==> config.mk <==
export PLATFORM = asap7
export DESIGN_NAME = if_stage
export DESIGN_NICKNAME = d
export VERILOG_FILES = /design/src/rtl/mips_pkg.sv /design/src/rtl/if_next_pc.sv /design/src/rtl/if_stage.sv
export SDC_FILE = /design/constraint.sdc
export NUM_CORES = 1
export LEC_CHECK = 0
export BUFFER_PORTS_ARGS = -buffer_cell BUFx3_ASAP7_75t_R
export CAP_MARGIN = 20
export CORE_ASPECT_RATIO = 0.8
export CORE_MARGIN = 1
export CORE_UTILIZATION = 60
export CORNER = WC
export DETAILED_ROUTE_END_ITERATION = 16
export PLACE_DENSITY = 0.88
export SLEW_MARGIN = 20
export SYNTH_ARGS = -nofsm -noshare
export SYNTH_HDL_FRONTEND = slang
export SYNTH_SLANG_ARGS = --single-unit
==> constraint.sdc <==
# times in ps, capacitances in fF
create_clock -name clk -period 790 [get_ports clk]
set_input_delay 0 -clock clk [delete_from_list [all_inputs] [get_ports clk]]
set_output_delay 0 -clock clk [all_outputs]
set_load 10 [all_outputs]
==> src/rtl/mips_pkg.sv <==
// mips_pkg: shared vectors and architectural constants for the MIPS core
package mips_pkg;
  localparam logic [31:0] RESET_VEC      = 32'h8000_0000;
  localparam logic [31:0] IRQ_VEC        = 32'h8000_0004;
  localparam logic [31:0] EXC_VEC        = 32'h8000_0008;
  localparam logic [31:0] NOP            = 32'h0000_0000;
  localparam int          SUPERVISOR_BIT = 31;
  localparam int          REG_K0         = 26;
endpackage

==> src/rtl/if_next_pc.sv <==
// if_next_pc: next-PC priority mux, supervisor-bit masking and EPC selection
module if_next_pc
  import mips_pkg::SUPERVISOR_BIT;
#(
  parameter logic [31:0] IRQ_VEC = mips_pkg::IRQ_VEC,
  parameter logic [31:0] EXC_VEC = mips_pkg::EXC_VEC
) (
  input  logic [31:0] pc_i,
  input  logic [31:0] ifid_pc_i,
  input  logic [31:0] ifid_pc4_i,
  input  logic        ifid_valid_i,
  input  logic        stall_i,
  input  logic        flush_i,
  input  logic        redirect_i,
  input  logic [31:0] redirect_pc_i,
  input  logic        irq_i,
  input  logic        exc_i,
  output logic [31:0] pc_d_o,
  output logic [31:0] pc4_o,
  output logic [31:0] epc_d_o,
  output logic        take_o,
  output logic        bubble_o,
  output logic        hold_o
);
  logic [31:0] tgt;
  logic        exc_take, irq_take;
  always_comb begin
    pc4_o    = {pc_i[SUPERVISOR_BIT], pc_i[30:0] + 31'd4};
    // a redirect can drop the supervisor bit but never raise it
    tgt      = {redirect_pc_i[SUPERVISOR_BIT] & pc_i[SUPERVISOR_BIT], redirect_pc_i[30:0]};
    exc_take = exc_i & ifid_valid_i;
    irq_take = irq_i & ~pc_i[SUPERVISOR_BIT] & ~ifid_pc_i[SUPERVISOR_BIT] & ~exc_take;
    take_o   = exc_take | irq_take;
    bubble_o = take_o | redirect_i | flush_i;
    hold_o   = stall_i & ~bubble_o;
    pc_d_o   = exc_take ? EXC_VEC : irq_take ? IRQ_VEC : redirect_i ? tgt : stall_i ? pc_i : pc4_o;
    epc_d_o  = exc_take ? ifid_pc4_i : redirect_i ? tgt : ifid_valid_i ? ifid_pc_i : pc_i;
  end
endmodule

==> src/rtl/if_stage.sv <==
// if_stage: instruction fetch, owns PC and the IF/ID pipeline register
module if_stage
  import mips_pkg::NOP, mips_pkg::SUPERVISOR_BIT;
#(
  parameter logic [31:0] RESET_VEC = mips_pkg::RESET_VEC,
  parameter logic [31:0] IRQ_VEC   = mips_pkg::IRQ_VEC,
  parameter logic [31:0] EXC_VEC   = mips_pkg::EXC_VEC
) (
  input  logic        clk,
  input  logic        reset,
  input  logic        stall_i,
  input  logic        flush_i,
  input  logic        redirect_i,
  input  logic [31:0] redirect_pc_i,
  input  logic        irq_i,
  input  logic        exc_i,
  output logic [31:0] imem_addr_o,
  input  logic [31:0] imem_data_i,
  output logic [31:0] ifid_instr_o,
  output logic [31:0] ifid_pc_o,
  output logic [31:0] ifid_pc4_o,
  output logic        ifid_valid_o,
  output logic [31:0] epc_o,
  output logic        epc_we_o,
  output logic        supervisor_o
);
  logic [31:0] pc_q, pc_d, pc4, instr_q, ipc_q, ipc4_q, epc_q, epc_d;
  logic        valid_q, epc_we_q, take, bubble, hold;
  if_next_pc #(.IRQ_VEC(IRQ_VEC), .EXC_VEC(EXC_VEC)) u_next (
    .pc_i(pc_q), .ifid_pc_i(ipc_q), .ifid_pc4_i(ipc4_q), .ifid_valid_i(valid_q),
    .stall_i(stall_i), .flush_i(flush_i), .redirect_i(redirect_i),
    .redirect_pc_i(redirect_pc_i), .irq_i(irq_i), .exc_i(exc_i),
    .pc_d_o(pc_d), .pc4_o(pc4), .epc_d_o(epc_d), .take_o(take),
    .bubble_o(bubble), .hold_o(hold)
  );
  always_ff @(posedge clk) begin
    if (reset) begin
      pc_q     <= RESET_VEC;
      instr_q  <= NOP;
      ipc_q    <= '0;
      ipc4_q   <= '0;
      valid_q  <= 1'b0;
      epc_q    <= '0;
      epc_we_q <= 1'b0;
    end else begin
      pc_q     <= pc_d;
      epc_we_q <= take;
      if (take) epc_q <= epc_d;
      if (!hold) begin
        instr_q <= bubble ? NOP : imem_data_i;
        valid_q <= ~bubble;
        // a bubble keeps the old pc/pc4 so supervisor masking still sees them
        if (!bubble) begin
          ipc_q  <= pc_q;
          ipc4_q <= pc4;
        end
      end
    end
  end
  assign imem_addr_o  = pc_q;
  assign ifid_instr_o = instr_q;
  assign ifid_pc_o    = ipc_q;
  assign ifid_pc4_o   = ipc4_q;
  assign ifid_valid_o = valid_q;
  assign epc_o        = epc_q;
  assign epc_we_o     = epc_we_q;
  assign supervisor_o = pc_q[SUPERVISOR_BIT];
endmodule

---- Word level (Yosys, flattened, before mapping) ----
Cells that the tools add are included.
Widths: inputs -> output; s select.
storage, ports and cells
  logic and storage cells ................. 39
  register bits ........................... 162
  input port bits ......................... 71
  output and inout port bits .............. 163
cells by class
  reductions and logical operators ........ 3
  equal/unequal tests ..................... 3
  multiplexer cells ....................... 8
  bitwise operators ....................... 14
  $add $sub $neg .......................... 1
operators with widths
  cell                   count
  $mux 32                5
  $add 31x3->31 const B  1
  $mux 31                1
  $mux 4                 2
  $and 1x1->1            6
  $not 1->1              5
  $ne 4x1->1 const B     1
  $ne 3x1->1 const B     1
  $or 1x1->1             3
  $reduce_or 3->1        1
  $ne 2x1->1 const B     1
  $reduce_and 2->1       1
  $reduce_or 2->1        1

---- Logic depth before layout (Yosys ltp) ----
Gate-level depths: netlist of the first run.
  word-level depth ........................ 11
  depth in mapped cells ................... 9
  mapped depth without buffers ............ 5

---- Cells and area by module ----
Synthesis of the first run repeated with hierarchy kept, for this count alone.
unflattened totals
  cell total of the unflattened synthesis .. 1,233
  area total of the unflattened synthesis .. 142.126 um^2
modules (own cells, without submodules)
  module      area an instance (um^2)  cells each  instances  sequential area each (um^2)
  if_stage    100.529                  830         1          47.239
  if_next_pc  41.597                   403         1          0.000

---- Worst setup path after synthesis of the first run ----
Ideal clock, no wire load.
  path type ............................... flip-flop to flip-flop
  start point ............................. register pc_q[7], in the netlist imem_addr_o[7]
  end point ............................... register pc_q[22], in the netlist imem_addr_o[22]
  arrival ................................. 453.3 ps
  clock period less this slack ............ 480.2 ps
  slack ................................... 309.8 ps
  library setup time ...................... 26.9 ps
  stages on the path, launching flop included .. 10
  cell sequence ........................... DFFHQNx1 > BUFx6f > OR4x1 > BUFx3 > OR4x1 > BUFx6f > OR3x1 > OAI21x1 > OA211x2 > BUFx6f
between the ends
  cells in the longest elaborated chain, start to end .. 3
RTL lines
  element                 RTL line          source
  from (decl)             if_stage.sv:27    logic [31:0] pc_q, pc_d, pc4, instr_q, ipc_q, ipc4_q, epc_q, epc_d;
  from (signal assigned)  if_stage.sv:46    pc_q <= pc_d;
  $add 31x3->31           if_next_pc.sv:28  pc4_o = {pc_i[SUPERVISOR_BIT], pc_i[30:0] + 31'd4};
  $mux 31                 if_next_pc.sv:36  pc_d_o = exc_take ? EXC_VEC : irq_take ? IRQ_VEC : redirect_i ? tgt : stall_i ? pc_i : pc4_o;
  $mux 32                 if_next_pc.sv:36
Every way passes these cells. The select of a mux whose other input is x is not followed.
A chain may end at the register's enable or synchronous reset.

---- Final worst setup path of the first run ----
  start point ............................. register pc_q[2], in the netlist imem_addr_o[2]
  end point ............................... register pc_q[30], in the netlist imem_addr_o[30]
Same word-level chain as after synthesis.

==> summary.md, run 1 <==
| Metric | Value |
|---|---|
| GR M4 Demand/Resource | `8.04%` |
| Core region area | `211 sq um` |
| Fin util | `78.6%` |
| Leakage | `2490 nW` |
| Top cells by area, synth | `DFFHQNx1, OA211x2, BUFx2` |
| Vias in the first global route | `10700` |
| Global-route wire length before repair | `5740 um` |
| Max stage delay cell, worst path | `DFFHQNx1` |
| Reg-to-reg setup timing slack | `199 ps` |
| Final Hold Vio Count | `0` |
| Final setup viols | `0` |
| H-tree Lvls | `4` |
| M3 usage | `31.6%` |
| Placed wire-length estimate | `2440 um` |
| WP buf/inv | `2` |
| Antenna-violating nets left | `0` |
| CTS tree | `built` |
| Worst vdd ir | `3.14 mV` |
| CP cell instances | `OR4x1, BUFx2, OR3x1, OR4x1, OA211x2, AO221x1, BUFx2` |
| WHS | `3.68 ps` |
| F_max | `1690 MHz` |
| Fin area | `166 sq um` |
| Clock Skews | `9.44 ps` |
| Final worst slack | `199 ps` |
| Slew HR | `23.2%` |
| FFs w/ async S/R, synth | `0%` |
| Total gr overflow | `0` |
| Top Ports | `234` |
| Most frequent cell after synthesis | `INVx1` |
| Area grow syn2layout | `29.3%` |
| Yosys warning count | `1` |
| Yosys top cell area share | `36.1%` |
| FF/Latch Area | `46.4 sq um` |
| Worst Path Max Fanout | `14` |
| Largest net degree at the start of global routing | `118` |
| Yosys reg bits | `159` |
| Hold EP | `epc_o[31]$_SDFFE_PP0P_` |
| CP startpoint kind | `flop` |
| Mapped Avg Cell Area | `0.117 sq um` |
| Die Area | `277 sq um` |
| Gr busiest metal | `M2` |
| Outcome | `finished, final reports clean` |
| Diode count | `0` |
| DRC Markers | `0` |
| Placed Area | `143 sq um` |
| Multi-input gate area | `64.0 sq um` |
| Crit end category | `flop` |
| Crit path largest cell delay | `131 ps` |
| Clock-pin slew on the worst setup and hold paths | `27 ps` |
| Min-delay src | `exc_i` |
| Worst Path Arrival | `710 ps` |
| Main synth FF type | `DFFHQNx1` |
| Skew-Pair Late Insertion Delay | `128 ps` |
| Routed length per placed instance | `2.50 um` |
| Cells after synthesis | `1097` |
| Post-synth cell types | `35` |
| Root buffer cell | `BUFx4` |
| Worst slew pin tran | `246 ps` |
| FF-to-FF Start | `imem_addr_o[2]$_SDFFE_PP0P_` |
| Crit-path leading delay family | `simple AND/OR/NAND/NOR gates` |
| Slew Viols, Final | `0` |
| Num CTS Buffers | `17` |
| Grt M2 use | `36.7%` |
| Die Y | `15.1 um` |
| Max clock buf depth | `2` |
| Routability-driven placement congestion ratio | `0.582` |
| Syn Nets | `1168` |
| Vias/cell | `7.83` |
| CP Class | `reg -> reg` |
| Minimum clock period | `591 ps` |
| Depth of the most critical reg-to-reg path | `7` |
| Most instantiated cells after synthesis | `INVx1, DFFHQNx1, BUFx2, OA211x2, AND2x2` |
| Die width | `18.4 um` |
| Reg-to-reg endpoint | `imem_addr_o[30]$_SDFFE_PP0P_` |
| Pre-CTS setup slack | `242 ps` |
| Cell Area, Synth | `128 sq um` |
| Required time of the critical path | `909 ps` |
| Initial core utilization | `60.8%` |
| RSZ-0062 raised after global routing | `false` |
| Drt first-iter violations | `379` |
| Min-Delay Path Class | `in -> reg` |
| Synth area leader | `DFFHQNx1` |
| Vias post-DR | `12100` |
| Setup TNS | `0 ps` |
| Tcrit/Tclk final | `74.8%` |
| Net count, final | `1502` |
| CTS Sinks | `159` |
| Max Cap Viol | `0` |
| I/O Buffers | `233` |
| Final WL | `3850 um` |
| Seq/Total Area, Yosys | `36.1%` |
| Gr usage total | `16.3%` |
| WHS Path Cells | `4` |
| Fillers | `905` |
| Initial DRT Pass Iterations | `4` |
| Pwr Density | `3180 mW/mm^2` |
| Core Rows | `48` |
| Fraction of layout cells with a size suffix above 1 | `54.8%` |
kinds of logic after synthesis:
group | Yosys count | share of synthesized area [%]
and+or+nand+nor | 339 | 23.8
xor gates and xnor gates | 9 | 1.12
AOI/OAI and AO/OA | 281 | 24.9
DFF | 159 | 36.1
buffers and inverters | 309 | 14.1
cells in the final DEF, fill, tap and decap left out, types with 3 or more instances in the layout:
cell	synthesis	final
OA211x2	107	107
NOR3x1	5	5
OR3x1	84	84
CKINVDCx5p33	0	3
BUFx2	131	211
OR5x1	4	4
OR2x2	15	15
AO32x1	38	38
AO22x1	4	4
NAND2x1	45	45
BUFx3	6	235
AND3x1	50	50
OA21x2	72	72
OAI21x1	5	5
AO221x1	4	4
AOI211x1	3	3
OAI22x1	4	4
BUFx10	0	20
AOI21x1	9	9
INVx6	0	3
NOR2x1	28	28
AO21x1	28	28
XNOR2x2	8	8
AND2x2	88	88
INVx1	167	164
BUFx24	0	3
BUFx6f	4	5
DFFHQNx1	159	158
OR4x1	16	16
metal layers:
| layer | wire (um) | up-vias |
|---|---|---|
| M7 | 0 | - |
| M6 | 0 | 2 |
| M2 | 1240 | 6193 |
| M4 | 707 | 181 |
| M5 | 125 | 4 |
| M3 | 1770 | 1336 |
| M1 | - | 4342 |
flip-flops by register name, summed over array words and instances (netlist names):
name          count
ifid_instr_o     32
epc_o            32
imem_addr_o      32
ifid_valid_o      1
ifid_pc_o        32
ifid_pc4_o       29
epc_we_o          1
stage by stage:
step	power, W	cells
finish	0.000529	1540
global route	0.000537	1540
CTS	0.000524	1533
detailed placement	0.000320	1301
global placement	0.000319	1295
floorplan	0.000299	1097
cell type report:
| type | count | share of cell area, % |
|---|---|---|
| Multi-Input combinational cell | 629 | 38.5 |
| Clock inverter | 10 | 1.45 |
| Sequential cell | 159 | 27.9 |
| Tap cell | 96 | 1.69 |
| Clock buffer | 22 | 3.01 |
| Inverter | 167 | 4.45 |
| Timing Repair Buffer | 457 | 23.0 |
report_power, final:
part / internal (W) / switching, W / leakage (nW)
registers: 0.000199 / 0.00000693 / 418
logic: 0.0000525 / 0.0000708 / 1950
clock network: 0.000113 / 0.0000842 / 126
how the worst max path moves through the flow:
stage | cells after the start | start | slack (ps) | endpoint
final | 7 | imem_addr_o[2]$_SDFFE_PP0P_ | 199 | imem_addr_o[30]$_SDFFE_PP0P_
after CTS | 7 | imem_addr_o[2]$_SDFFE_PP0P_ | 216 | imem_addr_o[30]$_SDFFE_PP0P_
after detailed placement | 8 | redirect_i | 242 | ifid_instr_o[25]$_SDFFE_PP0N_
after global routing | 8 | ifid_valid_o$_SDFFE_PP0N_ | 198 | ifid_instr_o[3]$_SDFFE_PP0N_
after floorplan | 9 | imem_addr_o[7]$_SDFFE_PP0P_ | 310 | imem_addr_o[22]$_SDFFE_PP0P_
after global placement | 6 | redirect_i | 237 | ifid_instr_o[24]$_SDFFE_PP0N_
tightest hold or removal path, stage by stage:
cell	delay, ps
BUFx2	23
BUFx3	56
AND4x1	43
AO21x1	26
what timing repair did:
action	in CTS	in global routing
setup buffers	0	0
resized for setup	0	0
endpoints found under the setup margin	0	0
hold buffers	200	1
hold endpoints to repair	106	5
Note: power is estimated with default switching activity, not from simulation.
==> run 2: changes to the inputs <==
CORE_UTILIZATION = 55   (was 60)
PLACE_DENSITY = 0.82   (was 0.88)
clock period = 620 ps   (was 790 ps; I/O delays follow)
==> run 2 against run 1 <==
  * Clock-buffer cell count decreased by 5
  * Cell area about the same
  * Sequential power increased by 27%
  * Power increased by 24%
==> summary.md, run 2 (synthesis gave the netlist of run 1 again) <==
| Metric | Value |
|---|---|
| CTS Sinks | `159 (unchanged)` |
| FF/Latch Area | `46.4 sq um (unchanged)` |
| Core Rows | `50 (was 48)` |
| Minimum clock period | `562 ps (was 591 ps)` |
| Final setup viols | `0 (unchanged)` |
| Area grow syn2layout | `29.3% (about the same)` |
| CP cell instances | `INVx2, AO21x1, NOR2x1, BUFx2, OA21x2, BUFx2, OA21x2, BUFx2 (was OR4x1, BUFx2, OR3x1, OR4x1, OA211x2, AO221x1, BUFx2)` |
| Routability-driven placement congestion ratio | `0.631 (was 0.582)` |
| I/O Buffers | `233 (unchanged)` |
| CP startpoint kind | `flop (unchanged)` |
| Worst Path Max Fanout | `17 (was 14)` |
| Leading cell type in the layout, fill and taps excluded | `BUFx3 (unchanged)` |
| Skew-Pair Late Insertion Delay | `129 ps (was 128 ps)` |
| Worst slew pin tran | `250 ps (was 246 ps)` |
| Root buffer cell | `BUFx4 (unchanged)` |
| Fraction of layout cells with a size suffix above 1 | `54.8% (about the same)` |
| Core region area | `230 sq um (was 211 sq um)` |
| Diode count | `0 (unchanged)` |
| Num CTS Buffers | `17 (unchanged)` |
| Placed wire-length estimate | `2450 um (was 2440 um)` |
| Max clock buf depth | `2 (unchanged)` |
| Final WL | `3730 um (was 3850 um)` |
| Multi-input gate area | `64.0 sq um (unchanged)` |
| Most frequent CP cell | `BUFx2` |
| Initial core utilization | `55.9% (was 60.8%)` |
| H-tree Lvls | `4 (unchanged)` |
| Crit path largest cell delay | `102 ps (was 131 ps)` |
| Net count, final | `1504 (was 1502)` |
| Max stage delay cell, worst path | `DFFHQNx3 (was DFFHQNx1)` |
| Total gr overflow | `0 (unchanged)` |
| Fillers | `1052 (was 905)` |
| Slew HR | `21.8% (was 23.2%)` |
| Crit end category | `flop (unchanged)` |
| CP Class | `reg -> reg (unchanged)` |
| Worst Path Arrival | `670 ps (was 710 ps)` |
| Gr usage total | `14.7% (was 16.3%)` |
| Die width | `19.1 um (was 18.4 um)` |
| CTS tree | `built (unchanged)` |
| Outcome | `finished, final reports clean (unchanged)` |
| Required time of the critical path | `728 ps (was 909 ps)` |
| F_max | `1780 MHz (was 1690 MHz)` |
| Initial DRT Pass Iterations | `4 (unchanged)` |
| Commonest non-fill, non-tap cells in the layout | `BUFx3, BUFx2, INVx1, DFFHQNx1, OA211x2 (unchanged)` |
| Drt first-iter violations | `382 (was 379)` |
| Vias/cell | `7.70 (was 7.83)` |
| Max Cap Viol | `0 (unchanged)` |
| Vias in the first global route | `10300 (was 10700)` |
| Largest net degree at the start of global routing | `74 (was 118)` |
| Vias post-DR | `11900 (was 12100)` |
| Final Hold Vio Count | `0 (unchanged)` |
| Setup TNS | `0 ps (unchanged)` |
| Antenna-violating nets left | `0 (unchanged)` |
| Min-Delay Path Class | `in -> reg (unchanged)` |
| Global-route wire length before repair | `5530 um (was 5740 um)` |
| Clock Skews | `9.69 ps (was 9.44 ps)` |
| Tcrit/Tclk final | `90.7% (was 74.8%)` |
| DRC Markers | `0 (unchanged)` |
| RSZ-0062 raised after global routing | `false (unchanged)` |
| Top Ports | `234 (unchanged)` |
| Worst vdd ir | `2.22 mV (was 3.14 mV)` |
| Routed length per placed instance | `2.41 um (was 2.50 um)` |
| Slew Viols, Final | `0 (unchanged)` |
| Clock-pin slew on the worst setup and hold paths | `28 ps (was 27 ps)` |
| Die Y | `15.7 um (was 15.1 um)` |
| Die Area | `299 sq um (was 277 sq um)` |
| Fin util | `72.3% (was 78.6%)` |
| Leakage | `2460 nW (was 2490 nW)` |
| Pwr Density | `3940 mW/mm^2 (was 3180 mW/mm^2)` |
-- run 2: cell count changes in the layout (fill, tap and decap cells not counted), moves of 2 or more --
cell and delta:
BUFx12f -2, CKINVDCx5p33 -2, BUFx24 -3, CKINVDCx10 +3
BUFx2 +6, CKINVDCx9p33 +2, BUFx6f -2, CKINVDCx8 +5
BUFx10 -4, CKINVDCx6p67 -2
-- run 2: metal layers --
metal  vias to the layer above  track usage, %  routed length [um]
M7                           -               0                   0
M5                           0            2.95                 103
M1                        4346               -                   -
M3                        1206            27.5                1670
M6                           0               0                   0
M2                        6207            35.5                1310
M4                         151            5.84                 643
-- run 2: layout make-up --
type	count	area share, %
Tap cell	100	1.76
Multi-Input combinational cell	629	38.5
Clock inverter	15	2.85
Sequential cell	159	27.9
Inverter	167	4.44
Clock buffer	17	2.03
Timing Repair Buffer	459	22.4
-- run 2: critical path: cells and delay by family (launching register included) --
kind	cells	cell delay (ps)
AOI/OAI and AO/OA	3	147
and+or+nand+nor	1	97
buffers and inverters	4	188
DFF	1	102
-- run 2: stage by stage --
step	hold slack [ps]	setup slack (ps)	instances	total power [W]	cell area, sq um
final	5.45	57.5	1546	0.000654	166
after global routing	1.27	52.6	1546	0.000666	166
after CTS	1.58	76.3	1546	0.000651	166
after detailed placement	40.7	95.2	1309	0.000408	143
after global placement	39.1	101	1305	0.000407	142
after floorplan	11.1	140	1097	0.000380	128
-- run 2: where the power goes --
| group | total [W] | switching [W] | internal (W) |
|---|---|---|---|
| Combinational | 0.000158 | 0.0000899 | 0.0000658 |
| Sequential | 0.000261 | 0.00000821 | 0.000253 |
| Clock | 0.000235 | 0.000125 | 0.000110 |
-- run 2: repair_timing --
action | 4_1_cts | 5_1_grt
setup buffers | 0 | 0
hold buffers | 205 | 0
hold endpoints to repair | 91 | 0
gates resized for setup | 0 | 0
-- run 2: final timing paths --
path | start | end | slack, ps | cells past startpoint
max | ifid_valid_o$_SDFFE_PP0N_ | imem_addr_o[24]$_SDFFE_PP0P_ | 58 | 8
min | flush_i | ifid_pc4_o[14]$_SDFFE_PP0P_ | 5 | 5
max reg2reg | ifid_valid_o$_SDFFE_PP0N_ | imem_addr_o[24]$_SDFFE_PP0P_ | 58 | 8
min reg2reg | ifid_pc_o[2]$_SDFFE_PP0P_ | ifid_pc_o[2]$_SDFFE_PP0P_ | 91 | 1
